<file path="src/rtl/id_ex_stage.sv">
// ID/EX pipeline register in front of the ALU: decodes the ALU control code, detects
// load-use hazards (stall plus bubble), honours branch flush and counts stall bubbles.
module id_ex_stage #(
  parameter int DATA_W = 32,
  parameter int REG_AW = 5,
  parameter int CNT_W  = 16
) (
  input  logic              clk,
  input  logic              rst_n,
  input  logic              id_valid_i,
  input  logic [DATA_W-1:0] id_rs_data_i,
  input  logic [DATA_W-1:0] id_rt_data_i,
  input  logic [DATA_W-1:0] id_imm_i,
  input  logic [REG_AW-1:0] id_rs_i,
  input  logic [REG_AW-1:0] id_rt_i,
  input  logic [REG_AW-1:0] id_rd_i,
  input  logic [1:0]        id_alu_op_i,
  input  logic [5:0]        id_funct_i,
  input  logic              id_b_imm_i,
  input  logic              id_reg_dst_i,
  input  logic              id_mem_read_i,
  input  logic              id_mem_write_i,
  input  logic              id_reg_write_i,
  input  logic              id_mem_to_reg_i,
  input  logic              flush_i,
  output logic              ex_valid_o,
  output logic [DATA_W-1:0] ex_a_o,
  output logic [DATA_W-1:0] ex_b_o,
  output logic [2:0]        ex_alu_ctl_o,
  output logic [DATA_W-1:0] ex_store_data_o,
  output logic [REG_AW-1:0] ex_wr_reg_o,
  output logic [REG_AW-1:0] ex_rs_o,
  output logic [REG_AW-1:0] ex_rt_o,
  output logic              ex_mem_read_o,
  output logic              ex_mem_write_o,
  output logic              ex_reg_write_o,
  output logic              ex_mem_to_reg_o,
  output logic              ex_illegal_o,
  output logic              stall_o,
  output logic [CNT_W-1:0]  stall_cnt_o
);

  localparam logic [2:0] CTL_AND = 3'b000;
  localparam logic [2:0] CTL_OR  = 3'b001;
  localparam logic [2:0] CTL_ADD = 3'b010;
  localparam logic [2:0] CTL_SUB = 3'b110;
  localparam logic [2:0] CTL_SLT = 3'b111;

  localparam logic [CNT_W-1:0] CNT_MAX = {CNT_W{1'b1}};
  localparam logic [CNT_W-1:0] CNT_ONE = {{(CNT_W-1){1'b0}}, 1'b1};

  // Returns {illegal, alu_ctl}; unknown R-type funct falls back to ADD and is flagged.
  function automatic logic [3:0] alu_decode(input logic [1:0] op, input logic [5:0] funct);
    logic [3:0] res;
    res = {1'b0, CTL_ADD};
    case (op)
      2'b00: res = {1'b0, CTL_ADD};
      2'b01: res = {1'b0, CTL_SUB};
      2'b11: res = {1'b0, CTL_SLT};
      2'b10: begin
        case (funct)
          6'b100000: res = {1'b0, CTL_ADD};
          6'b100010: res = {1'b0, CTL_SUB};
          6'b100100: res = {1'b0, CTL_AND};
          6'b100101: res = {1'b0, CTL_OR};
          6'b101010: res = {1'b0, CTL_SLT};
          default:   res = {1'b1, CTL_ADD};
        endcase
      end
      default: res = {1'b0, CTL_ADD};
    endcase
    return res;
  endfunction

  logic              uses_rt;
  logic              rs_hit;
  logic              rt_hit;
  logic              hazard;
  logic              load;
  logic              cnt_inc;
  logic [3:0]        dec;

  logic              n_valid;
  logic [DATA_W-1:0] n_a;
  logic [DATA_W-1:0] n_b;
  logic [2:0]        n_ctl;
  logic [DATA_W-1:0] n_store;
  logic [REG_AW-1:0] n_wr;
  logic [REG_AW-1:0] n_rs;
  logic [REG_AW-1:0] n_rt;
  logic              n_mr;
  logic              n_mw;
  logic              n_rw;
  logic              n_m2r;
  logic              n_ill;

  // Load-use hazard: the load in EX writes a register the ID instruction reads.
  always_comb begin
    uses_rt = ~id_b_imm_i | id_mem_write_i;
    rs_hit  = (ex_wr_reg_o == id_rs_i);
    rt_hit  = uses_rt & (ex_wr_reg_o == id_rt_i);
    hazard  = id_valid_i & ex_valid_o & ex_mem_read_o &
              (ex_wr_reg_o != {REG_AW{1'b0}}) & (rs_hit | rt_hit);
    load    = ~flush_i & ~hazard & id_valid_i;
    cnt_inc = ~flush_i & hazard & (stall_cnt_o != CNT_MAX);
  end

  assign stall_o = hazard;

  // Next EX contents: either the decoded ID instruction or a bubble.
  always_comb begin
    dec     = alu_decode(id_alu_op_i, id_funct_i);
    n_valid = 1'b0;
    n_a     = {DATA_W{1'b0}};
    n_b     = {DATA_W{1'b0}};
    n_ctl   = CTL_ADD;
    n_store = {DATA_W{1'b0}};
    n_wr    = {REG_AW{1'b0}};
    n_rs    = {REG_AW{1'b0}};
    n_rt    = {REG_AW{1'b0}};
    n_mr    = 1'b0;
    n_mw    = 1'b0;
    n_rw    = 1'b0;
    n_m2r   = 1'b0;
    n_ill   = 1'b0;
    if (load) begin
      n_valid = 1'b1;
      n_a     = id_rs_data_i;
      n_b     = id_b_imm_i ? id_imm_i : id_rt_data_i;
      n_ctl   = dec[2:0];
      n_store = id_rt_data_i;
      n_wr    = id_reg_dst_i ? id_rd_i : id_rt_i;
      n_rs    = id_rs_i;
      n_rt    = id_rt_i;
      n_mr    = id_mem_read_i;
      n_mw    = id_mem_write_i;
      n_rw    = id_reg_write_i;
      n_m2r   = id_mem_to_reg_i;
      n_ill   = dec[3];
    end else begin
      n_valid = 1'b0;
    end
  end

  // EX pipeline register.
  always_ff @(posedge clk or negedge rst_n) begin
    if (!rst_n) begin
      ex_valid_o      <= 1'b0;
      ex_a_o          <= {DATA_W{1'b0}};
      ex_b_o          <= {DATA_W{1'b0}};
      ex_alu_ctl_o    <= CTL_ADD;
      ex_store_data_o <= {DATA_W{1'b0}};
      ex_wr_reg_o     <= {REG_AW{1'b0}};
      ex_rs_o         <= {REG_AW{1'b0}};
      ex_rt_o         <= {REG_AW{1'b0}};
      ex_mem_read_o   <= 1'b0;
      ex_mem_write_o  <= 1'b0;
      ex_reg_write_o  <= 1'b0;
      ex_mem_to_reg_o <= 1'b0;
      ex_illegal_o    <= 1'b0;
    end else begin
      ex_valid_o      <= n_valid;
      ex_a_o          <= n_a;
      ex_b_o          <= n_b;
      ex_alu_ctl_o    <= n_ctl;
      ex_store_data_o <= n_store;
      ex_wr_reg_o     <= n_wr;
      ex_rs_o         <= n_rs;
      ex_rt_o         <= n_rt;
      ex_mem_read_o   <= n_mr;
      ex_mem_write_o  <= n_mw;
      ex_reg_write_o  <= n_rw;
      ex_mem_to_reg_o <= n_m2r;
      ex_illegal_o    <= n_ill;
    end
  end

  // Saturating bubble counter; a flushed stall does not count.
  always_ff @(posedge clk or negedge rst_n) begin
    if (!rst_n) begin
      stall_cnt_o <= {CNT_W{1'b0}};
    end else if (cnt_inc) begin
      stall_cnt_o <= stall_cnt_o + CNT_ONE;
    end else begin
      stall_cnt_o <= stall_cnt_o;
    end
  end

endmodule

</file>
<file path="config.mk">
export PLATFORM = ihp-sg13g2
export DESIGN_NAME = id_ex_stage
export DESIGN_NICKNAME = d
export VERILOG_FILES = /design/src/rtl/id_ex_stage.sv
export SDC_FILE = /design/constraint.sdc
export NUM_CORES = 1
export LEC_CHECK = 0
export BUFFER_PORTS_ARGS = -buffer_cell sg13g2_buf_2
export CORE_MARGIN = 35
export CORE_UTILIZATION = 34
export DETAILED_ROUTE_END_ITERATION = 6
export PLACE_DENSITY = 0.7
export REMOVE_ABC_BUFFERS = 1
export SLEW_MARGIN = 20
export SYNTH_ARGS = -nofsm -noshare
export SYNTH_HDL_FRONTEND = slang
export SYNTH_SLANG_ARGS = --single-unit
</file>
<file path="constraint.sdc">
create_clock -name clk -period 2.28 [get_ports clk]
set_input_delay 0.228 -clock clk [delete_from_list [all_inputs] [get_ports clk]]
set_output_delay 0.228 -clock clk [all_outputs]
set_load 0.1 [all_outputs]
</file>
<file path="ihp-sg13g2_excerpts/config.mk">
# From ihp-sg13g2/config.mk (excerpt)
# A value set with ?= is a default, which the design's own settings replace.
export DONT_USE_CELLS += \
sg13g2_lgcp_1 \
sg13g2_sighold \
sg13g2_slgcp_1 \
sg13g2_dfrbp_2
export CORE_MARGIN ?= 17.5
export PLACE_DENSITY ?= 0.65
export MIN_ROUTING_LAYER    ?= Metal2
export MAX_ROUTING_LAYER    ?= Metal5
</file>
<file path="ihp-sg13g2_excerpts/tech.lef">
# From ihp-sg13g2/lef/sg13g2_tech.lef (excerpt)
LAYER Metal2
  TYPE ROUTING ;
  DIRECTION VERTICAL ;
  PITCH 0.48 ;
  WIDTH 0.20 ;
END Metal2
LAYER Metal3
  TYPE ROUTING ;
  DIRECTION HORIZONTAL ;
  PITCH 0.42 ;
  WIDTH 0.20 ;
END Metal3
LAYER Metal4
  TYPE ROUTING ;
  DIRECTION VERTICAL ;
  PITCH 0.48 ;
  WIDTH 0.20 ;
END Metal4
LAYER Metal5
  TYPE ROUTING ;
  DIRECTION HORIZONTAL ;
  PITCH 0.42 ;
  WIDTH 0.20 ;
END Metal5
# From ihp-sg13g2/lef/sg13g2_stdcell.lef (excerpt)
SITE CoreSite
  CLASS CORE ;
  SIZE 0.48 BY 3.78 ;
END CoreSite
</file>
<file path="ihp-sg13g2_excerpts/setRC.tcl">
# From ihp-sg13g2/setRC.tcl (excerpt)
# kohm/um and pF/um, for estimates until the routed wires are extracted.
set_layer_rc -layer Metal2 -resistance 2.53519E-03 -capacitance 1.69121E-04
set_layer_rc -layer Metal3 -resistance 1.54329E-03 -capacitance 1.82832E-04
set_layer_rc -layer Metal4 -resistance 6.31424E-04 -capacitance 1.66454E-04
set_layer_rc -layer Metal5 -resistance 6.84051E-04 -capacitance 8.57431E-05
set_wire_rc -signal -resistance 2.07259E-03 -capacitance 1.73072E-04
set_wire_rc -clock -resistance 2.48603E-03 -capacitance 1.44812E-04
</file>
<file path="ihp-sg13g2_excerpts/cells.lib">
/* Excerpt of the cell library that the flow read, with its values unchanged. It holds, for a
   selection of cell families, the type with the most total area after synthesis. Some cells of the
   worst setup path after layout are included. Delay tables are given for some arcs of that path. Of
   an arc's conditions, only those that set its delay on the path are kept. Other cells, attributes
   and tables are omitted. */
/* ihp-sg13g2/lib/sg13g2_stdcell_typ_1p20V_25C.lib */
library (sg13g2_stdcell_typ_1p20V_25C) {
  delay_model : table_lookup;
  capacitive_load_unit (1,pf);
  leakage_power_unit : "1pW";
  time_unit : "1ns";
  voltage_unit : "1V";
  nom_temperature : 25;
  nom_voltage : 1.2;
  operating_conditions (sg13g2_stdcell_typ_1p20V_25C) {
    process : 1;
    temperature : 25;
    voltage : 1.2;
  }
  lu_table_template (TIMING_DELAY_7x7ds1) {
    variable_1 : input_net_transition;
    variable_2 : total_output_net_capacitance;
  }
  cell (sg13g2_dfrbpq_1) {
    area : 48.9888;
    cell_leakage_power : 510.516;
    pin (Q) {
      direction : "output";
      function : "IQ";
      max_capacitance : 0.3;
    }
    pin (CLK) {
      direction : "input";
      capacitance : 0.00276968;
      rise_capacitance : 0.00296935;
      fall_capacitance : 0.00253673;
    }
    pin (D) {
      direction : "input";
      capacitance : 0.00141962;
      rise_capacitance : 0.00140953;
      fall_capacitance : 0.00142972;
    }
    pin (RESET_B) {
      direction : "input";
      capacitance : 0.00508666;
      rise_capacitance : 0.00509659;
      fall_capacitance : 0.00507838;
    }
    ff (IQ,IQN) {
      clear : "RESET_B'";
      clocked_on : "CLK";
      next_state : "D";
    }
  }
  cell (sg13g2_dlygate4sd3_1) {
    area : 16.3296;
    pin (X) {
      direction : "output";
      function : "A";
      max_capacitance : 0.3;
      timing () {
        related_pin : "A";
        timing_sense : positive_unate;
        timing_type : combinational;
        cell_fall (TIMING_DELAY_7x7ds1) {
          index_1 ("0.0186, 0.0966, 0.174, 0.3294, 0.6408, 1.263, 2.5074");
          index_2 ("0.001, 0.0234, 0.039, 0.0648, 0.108, 0.18, 0.3");
          values ( \
            "0.35893, 0.437052, 0.476526, 0.536837, 0.634141, 0.794506, 1.061", \
            "0.402075, 0.480173, 0.51913, 0.579847, 0.677245, 0.837373, 1.10383", \
            "0.438218, 0.516379, 0.555918, 0.616099, 0.71346, 0.873871, 1.14025", \
            "0.499116, 0.577275, 0.61644, 0.677031, 0.774362, 0.93469, 1.20117", \
            "0.593103, 0.671387, 0.710501, 0.770994, 0.868489, 1.02876, 1.29527", \
            "0.727564, 0.805561, 0.84478, 0.905353, 1.00285, 1.16316, 1.42966", \
            "0.90967, 0.988401, 1.02775, 1.08858, 1.18601, 1.34632, 1.61288" \
          );
        }
      }
    }
    pin (A) {
      direction : "input";
      capacitance : 0.00150175;
      rise_capacitance : 0.00148316;
      fall_capacitance : 0.00152035;
    }
  }
  cell (sg13g2_inv_1) {
    area : 5.4432;
    cell_leakage_power : 63.0032;
    pin (Y) {
      direction : "output";
      function : "!(A)";
      max_capacitance : 0.3;
    }
    pin (A) {
      direction : "input";
      capacitance : 0.00286745;
      rise_capacitance : 0.0029192;
      fall_capacitance : 0.00281571;
    }
  }
  cell (sg13g2_nor2_1) {
    area : 7.2576;
    cell_leakage_power : 82.9235;
    pin (Y) {
      direction : "output";
      function : "!(A+B)";
      max_capacitance : 0.3;
    }
    pin (A) {
      direction : "input";
      capacitance : 0.00304068;
      rise_capacitance : 0.00301218;
      fall_capacitance : 0.00306918;
    }
    pin (B) {
      direction : "input";
      capacitance : 0.00291906;
      rise_capacitance : 0.00299277;
      fall_capacitance : 0.00284534;
    }
  }
  cell (sg13g2_nor3_1) {
    area : 9.072;
    pin (Y) {
      direction : "output";
      function : "!(A+B+C)";
      max_capacitance : 0.3;
      timing () {
        related_pin : "B";
        timing_sense : negative_unate;
        timing_type : combinational;
        cell_rise (TIMING_DELAY_7x7ds1) {
          index_1 ("0.0186, 0.0966, 0.174, 0.3294, 0.6408, 1.263, 2.5074");
          index_2 ("0.001, 0.0234, 0.039, 0.0648, 0.108, 0.18, 0.3");
          values ( \
            "0.0713288, 0.270165, 0.406929, 0.632144, 1.00944, 1.63824, 2.68612", \
            "0.0964829, 0.298894, 0.436026, 0.66196, 1.03993, 1.66866, 2.71678", \
            "0.112423, 0.325133, 0.462346, 0.688677, 1.06671, 1.69619, 2.74478", \
            "0.133441, 0.375226, 0.51581, 0.743072, 1.12124, 1.75103, 2.80035", \
            "0.161297, 0.45986, 0.614888, 0.851935, 1.23404, 1.86441, 2.91316", \
            "0.203621, 0.587076, 0.772111, 1.03961, 1.44614, 2.08793, 3.13766", \
            "0.268895, 0.768212, 1.00489, 1.33168, 1.80298, 2.50073, 3.58586" \
          );
        }
      }
    }
    pin (A) {
      direction : "input";
      capacitance : 0.00301098;
      rise_capacitance : 0.00297013;
      fall_capacitance : 0.00305182;
    }
    pin (B) {
      direction : "input";
      capacitance : 0.00302226;
      rise_capacitance : 0.00301265;
      fall_capacitance : 0.00303188;
    }
    pin (C) {
      direction : "input";
      capacitance : 0.00289876;
      rise_capacitance : 0.00297618;
      fall_capacitance : 0.00282134;
    }
  }
  cell (sg13g2_xor2_1) {
    area : 14.5152;
    pin (X) {
      direction : "output";
      function : "(A^B)";
      max_capacitance : 0.3;
      timing () {
        related_pin : "A";
        timing_sense : positive_unate;
        timing_type : combinational;
        when : "!B";
        cell_fall (TIMING_DELAY_7x7ds1) {
          index_1 ("0.0186, 0.0966, 0.174, 0.3294, 0.6408, 1.263, 2.5074");
          index_2 ("0.001, 0.0234, 0.039, 0.0648, 0.108, 0.18, 0.3");
          values ( \
            "0.0876569, 0.14919, 0.184604, 0.242274, 0.338195, 0.498148, 0.764441", \
            "0.116582, 0.179129, 0.214719, 0.272396, 0.368409, 0.528318, 0.794548", \
            "0.136023, 0.200303, 0.236138, 0.293985, 0.390034, 0.549977, 0.81617", \
            "0.163493, 0.231387, 0.267732, 0.325972, 0.422253, 0.582286, 0.848592", \
            "0.200369, 0.275194, 0.312101, 0.370525, 0.467085, 0.627113, 0.893646", \
            "0.24492, 0.331652, 0.371307, 0.431074, 0.527331, 0.686868, 0.953072", \
            "0.297372, 0.403567, 0.447461, 0.510673, 0.610219, 0.771022, 1.03849" \
          );
        }
      }
    }
    pin (A) {
      direction : "input";
      capacitance : 0.00574527;
      rise_capacitance : 0.00581365;
      fall_capacitance : 0.00567688;
    }
    pin (B) {
      direction : "input";
      capacitance : 0.00513561;
      rise_capacitance : 0.00521677;
      fall_capacitance : 0.00505445;
    }
  }
}
</file>
---- Cells and area after synthesis, for the excerpt's cell types ----
instances and area
  cell              count  area (um^2)
  dfrbpq_1          136    6662.5
  nor2_1            154    1117.7
  inv_1             91     495.3
  xor2_1            19     275.8
  nor3_1            10     90.7
  other types (23)  120    1239.1
  total             530    9881.1

---- Cell delays on the worst setup path of the routed design ----
Extracted parasitics: loads include the wires, and delays are computed at the effective capacitance, not at the whole load.
start of the path
  kind .................................... input to output
  arrival at the input port ............... 0.2280 ns
arcs
  cell           pins     edges         wire delay to the input (ns)  input transition (ns)  fanout  load (pF)  arc delay (ns)
  dlygate4sd3_1  A to X   fall to fall  0.0001                        0.0001                 1       0.0069     0.3692
  buf_2          A to X   fall to fall  0.0001                        0.0476                 2       0.0110     0.0880
  xor2_1         A to X   fall to fall  0.0001                        0.0300                 1       0.0040     0.1001
  nor3_1         B to Y   fall to rise  0.0000                        0.0644                 1       0.0066     0.1364
  a22oi_1        B1 to Y  rise to fall  0.0001                        0.1215                 7       0.0326     0.2183
  nor2_1         A to Y   fall to rise  0.0007                        0.2124                 4       0.0217     0.2306
  and2_1         B to X   rise to rise  0.0005                        0.2110                 1       0.0034     0.1376
  buf_2          A to X   rise to rise  0.0000                        0.0322                 1       0.1081     0.2170
at the end point
  arrival ................................. 1.7291 ns
  data required time ...................... 2.0520 ns
  setup slack ............................. 0.3229 ns

==> flow_summary_export.csv <==
group,metric,value,unit
run_status,status,"finished with violations",
run_status,violations,"max-fanout violations",
finish,stdcell_area,14540,sq um
detailed_routing,drtPass1Iterations,6,
detailed_routing,metal2Wirelength,16330,um
finish,drive_gt1_share,35.26,%
synthesis,synth.cell_area,9881,sq um
timing,min_period_over_period,85.84,%
global_routing,antenna_found_initial,0,
clocking,cts-root-buf,"buf_8",
timing,slew_viol_final,0,
detailed_routing,dr_total_vias,4738,
worst_setup_path,cp.arrival,1.73,ns
worst_hold_path,hold_depth,3,
timing,drv_fanout,1,
pwr,switching_share,19.41,%
timing,fin_tns_setup,0,ns
global_routing,grt-ovfl-total,0,
die,tap-cell-count,0,
placed_design,post-dp-hpwl,23960,um
die,die_w,240.5,um
worst_setup_path,critPathLaunchType,"primary input",
timing,period_needed,1.957,ns
clocking,holdBufCountCts,34,
worst_hold_path,min_to,"ex_a_o[19]",
die,start_util,34.87,%
synthesis,ys.flop_type,"dfrbpq_1",
worst_hold_path,hp-start,"id_rs_data_i[19]",
clocking,postCtsSetupRepairBufs,0,
synthesis,synth_area_per_cell,18.64,sq um
synthesis,syn_inst,530,
die,row_count,44,
timing,hold_viol,0,
pwr,seq_power_share,48.1,%
detailed_routing,drt-initial-drc-count,231,
detailed_routing,via_per_inst,5.172,
finish,antenna_cells,0,
die,ioPinCount,266,
synthesis,netlist_top_cells_count,"nor2_1, dfrbpq_1, inv_1",
worst_setup_path,critical_path.cell_chain,"dlygate4sd3_1 > buf_2 > xor2_1 > nor3_1 > a22oi_1 > nor2_1 > and2_1 > buf_2",
detailed_routing,drc_errors,0,
pwr,vdd_drop_max,10.84,mV
finish,synthToLayoutAreaGrowth,47.19,%
worst_setup_path,required,2.05,ns
worst_setup_path,worst-path-max-fanout,7,
pwr,p_int,0.005581,W
die,core,28340,sq um
worst_setup_path,crit_path_end_kind,"output pin",
synthesis,yosysTopAreaCell,"dfrbpq_1",
placed_design,placed_area,12430,sq um
clocking,post_cts_resized,0,
worst_setup_path,r2r_end,"ex_b_o[30]",
timing,slew_headroom,88.05,%
global_routing,track_usage,6.623,%
pwr,power_per_cell_area,476.3,nW/um^2
die,die_y,240.5,um
worst_setup_path,ff2ff_path_depth,8,
worst_setup_path,ff2ff_setup_slack,0.57,ns
worst_setup_path,path_class,"in2out",
synthesis,netlist.area_leader.share,67.43,%
global_routing,first_global_vias,4820,
synthesis,seq_area_frac_synth,67.43,%
synthesis,synth-seq-cells,136,
synthesis,synth.distinct_cells,28,
global_routing,grt_max_degree,17,
timing,grt_setup_unrepaired,"no",
clocking,clockBufferDepth,3,
detailed_routing,wirelength,29550,um
clocking,cts.sinks,136,
timing,worst_clock_skew,0.01104,ns
timing,worstMarginPinSlew,0.2997,ns
synthesis,synth_warnings,1,
finish,layoutNonFillerInstCount,916,
finish,fill_cells,1568,
timing,fmax,511.0,MHz
timing,finalSetupViolCount,0,
worst_setup_path,crit_slowest_cell,"dlygate4sd3_1",
global_routing,grt_pass1_wl,40720,um
detailed_routing,dr_wl_metal3,12570,um
clocking,cts_made_buffers,49,
detailed_routing,wl_metal4,645,um
worst_hold_path,hold_class,"in2reg",
placed_design,place.port_buffers,265,
placed_design,numPlacedInstances,824,
die,dieArea,57830,sq um
detailed_routing,wl_per_cell,32.26,um
worst_setup_path,crit_top_cell,"buf_2",
worst_setup_path,r2r_start,"ex_wr_reg_o[0]",
clocking,htreeDepth,5,
detailed_routing,ant_nets,0,
synthesis,yosysMostFrequentCell,"nor2_1",
clocking,clock_latency,0.37,ns
pwr,finalPower,0.006927,W
clocking,cts_tree,"built",
synthesis,synthTopCellsByArea,"dfrbpq_1, nor2_1, inv_1",
job,drv_cap,0,
pwr,p_leak,979.9,nW
finish,layout.nets,1039,
pwr,switchingPower,0.001345,W
placed_design,gp_congestion,0.5918,
clocking,clkSlewWorstSetupHoldPaths,0.02,ns
pwr,clkPwrFrac,42.8,%
pwr,pwr-share-comb,9.2,%
worst_setup_path,max_stage_delay,0.37,ns
how the worst max path moves through the flow:
stage,from,end,slack (ns)
6_report,id_rs_i[1],stall_o,0.32
5_1_grt,ex_wr_reg_o[3],stall_o,0.17
4_1_cts,ex_wr_reg_o[3],stall_o,0.26
3_5_place_dp,id_rt_i[0],ex_b_o[30],0.49
3_3_place_gp,id_rt_i[0],ex_b_o[30],0.54
2_1_floorplan,ex_wr_reg_o[0],ex_b_o[0],-1.84
metal layers:
metal,track usage [%],vias up,part of all wire [%]
Metal1,-,2508,-
Metal2,16.74,2143,55
Metal3,10.28,87,43
Metal4,0.1406,0,2.2
Metal5,0,-,0
worst max-delay path, delay by kind of cell:
family / cells / cell delay, ns
AND/OR/NAND/NOR: 3 / 0.51
AO/OA/AOI/OAI: 1 / 0.22
buffers and inverters: 3 / 0.68
XOR/XNOR: 1 / 0.10
placed cells by master (no fill, tap or decap):
cell type      netlist  routed
xor2_1              19      19
nand2b_1             3       3
a21o_1               1       1
and4_1               2       2
nand3_1              7       7
dlygate4sd3_1        0      35
and3_1               1       1
nand4_1              4       4
buf_8                4      34
a21oi_2              1       1
buf_1                8      49
a22oi_1              3       3
nor3_1              10      10
nor2b_1              1       1
nor2_2               1       1
nor2_1             154     154
buf_2               12     269
o21ai_1              2       2
nor4_1              13      13
nor2b_2              1       1
nor4_2               1       1
a21oi_1             39      39
mux2_1               1       1
and2_1               2       2
xnor2_1              5       5
dfrbpq_1           136     136
buf_16               0      16
nand2_1              7       7
inv_1               91      99
cell families (layout without fill, tap and decap cells):
logic type / count (synthesis) / after routing / synth area share (%)
xor gates and xnor gates: 24 / 24 / 3.526
muxes: 1 / 1 / 0.1836
buffers and inverters: 116 / 502 / 7.804
DFF: 136 / 136 / 67.43
AOI/OAI and AO/OA: 46 / 46 / 4.369
and+or+nand+nor: 207 / 207 / 16.69
flip-flops by register name (all words and copies together), names as in the netlist, 3 cells and up:
name / count
ex_rt_o: 5
ex_store_data_o: 32
ex_rs_o: 5
ex_b_o: 32
ex_wr_reg_o: 5
ex_alu_ctl_o: 3
ex_a_o: 32
stall_cnt_o: 16
power by group through the flow:
stage | Clock (W) | Combinational [W] | Sequential [W]
2_1_floorplan | 0 | 0.000101 | 0.00363
3_3_place_gp | 0 | 0.000599 | 0.00335
3_5_place_dp | 0 | 0.000602 | 0.00335
4_1_cts | 0.00300 | 0.000639 | 0.00333
5_1_grt | 0.00312 | 0.000676 | 0.00333
6_report | 0.00296 | 0.000636 | 0.00333
through the flow:
| stage | hold slack, ns | worst slack [ns] | utilization [%] |
|---|---|---|---|
| 6_report | 0.01700 | 0.3229 | 51.32 |
| 5_1_grt | 0.001372 | 0.1697 | 51.32 |
| 4_1_cts | 0.0004075 | 0.2570 | 51.26 |
| 3_5_place_dp | 0.2855 | 0.4864 | 43.84 |
| 3_3_place_gp | 0.2795 | 0.5359 | 43.84 |
| 2_1_floorplan | 0.3119 | -1.844 | - |
cell type report:
cell class | instances | area (sq um) | area share (%)
Inverter | 91 | 495.3 | 3.406
Clock buffer | 49 | 1504 | 10.34
Sequential cell | 136 | 6662 | 45.81
Timing Repair Buffer | 354 | 3391 | 23.32
Clock inverter | 8 | 43.55 | 0.2994
Multi-Input combinational cell | 278 | 2448 | 16.83
(Power assumes the default switching activity.)
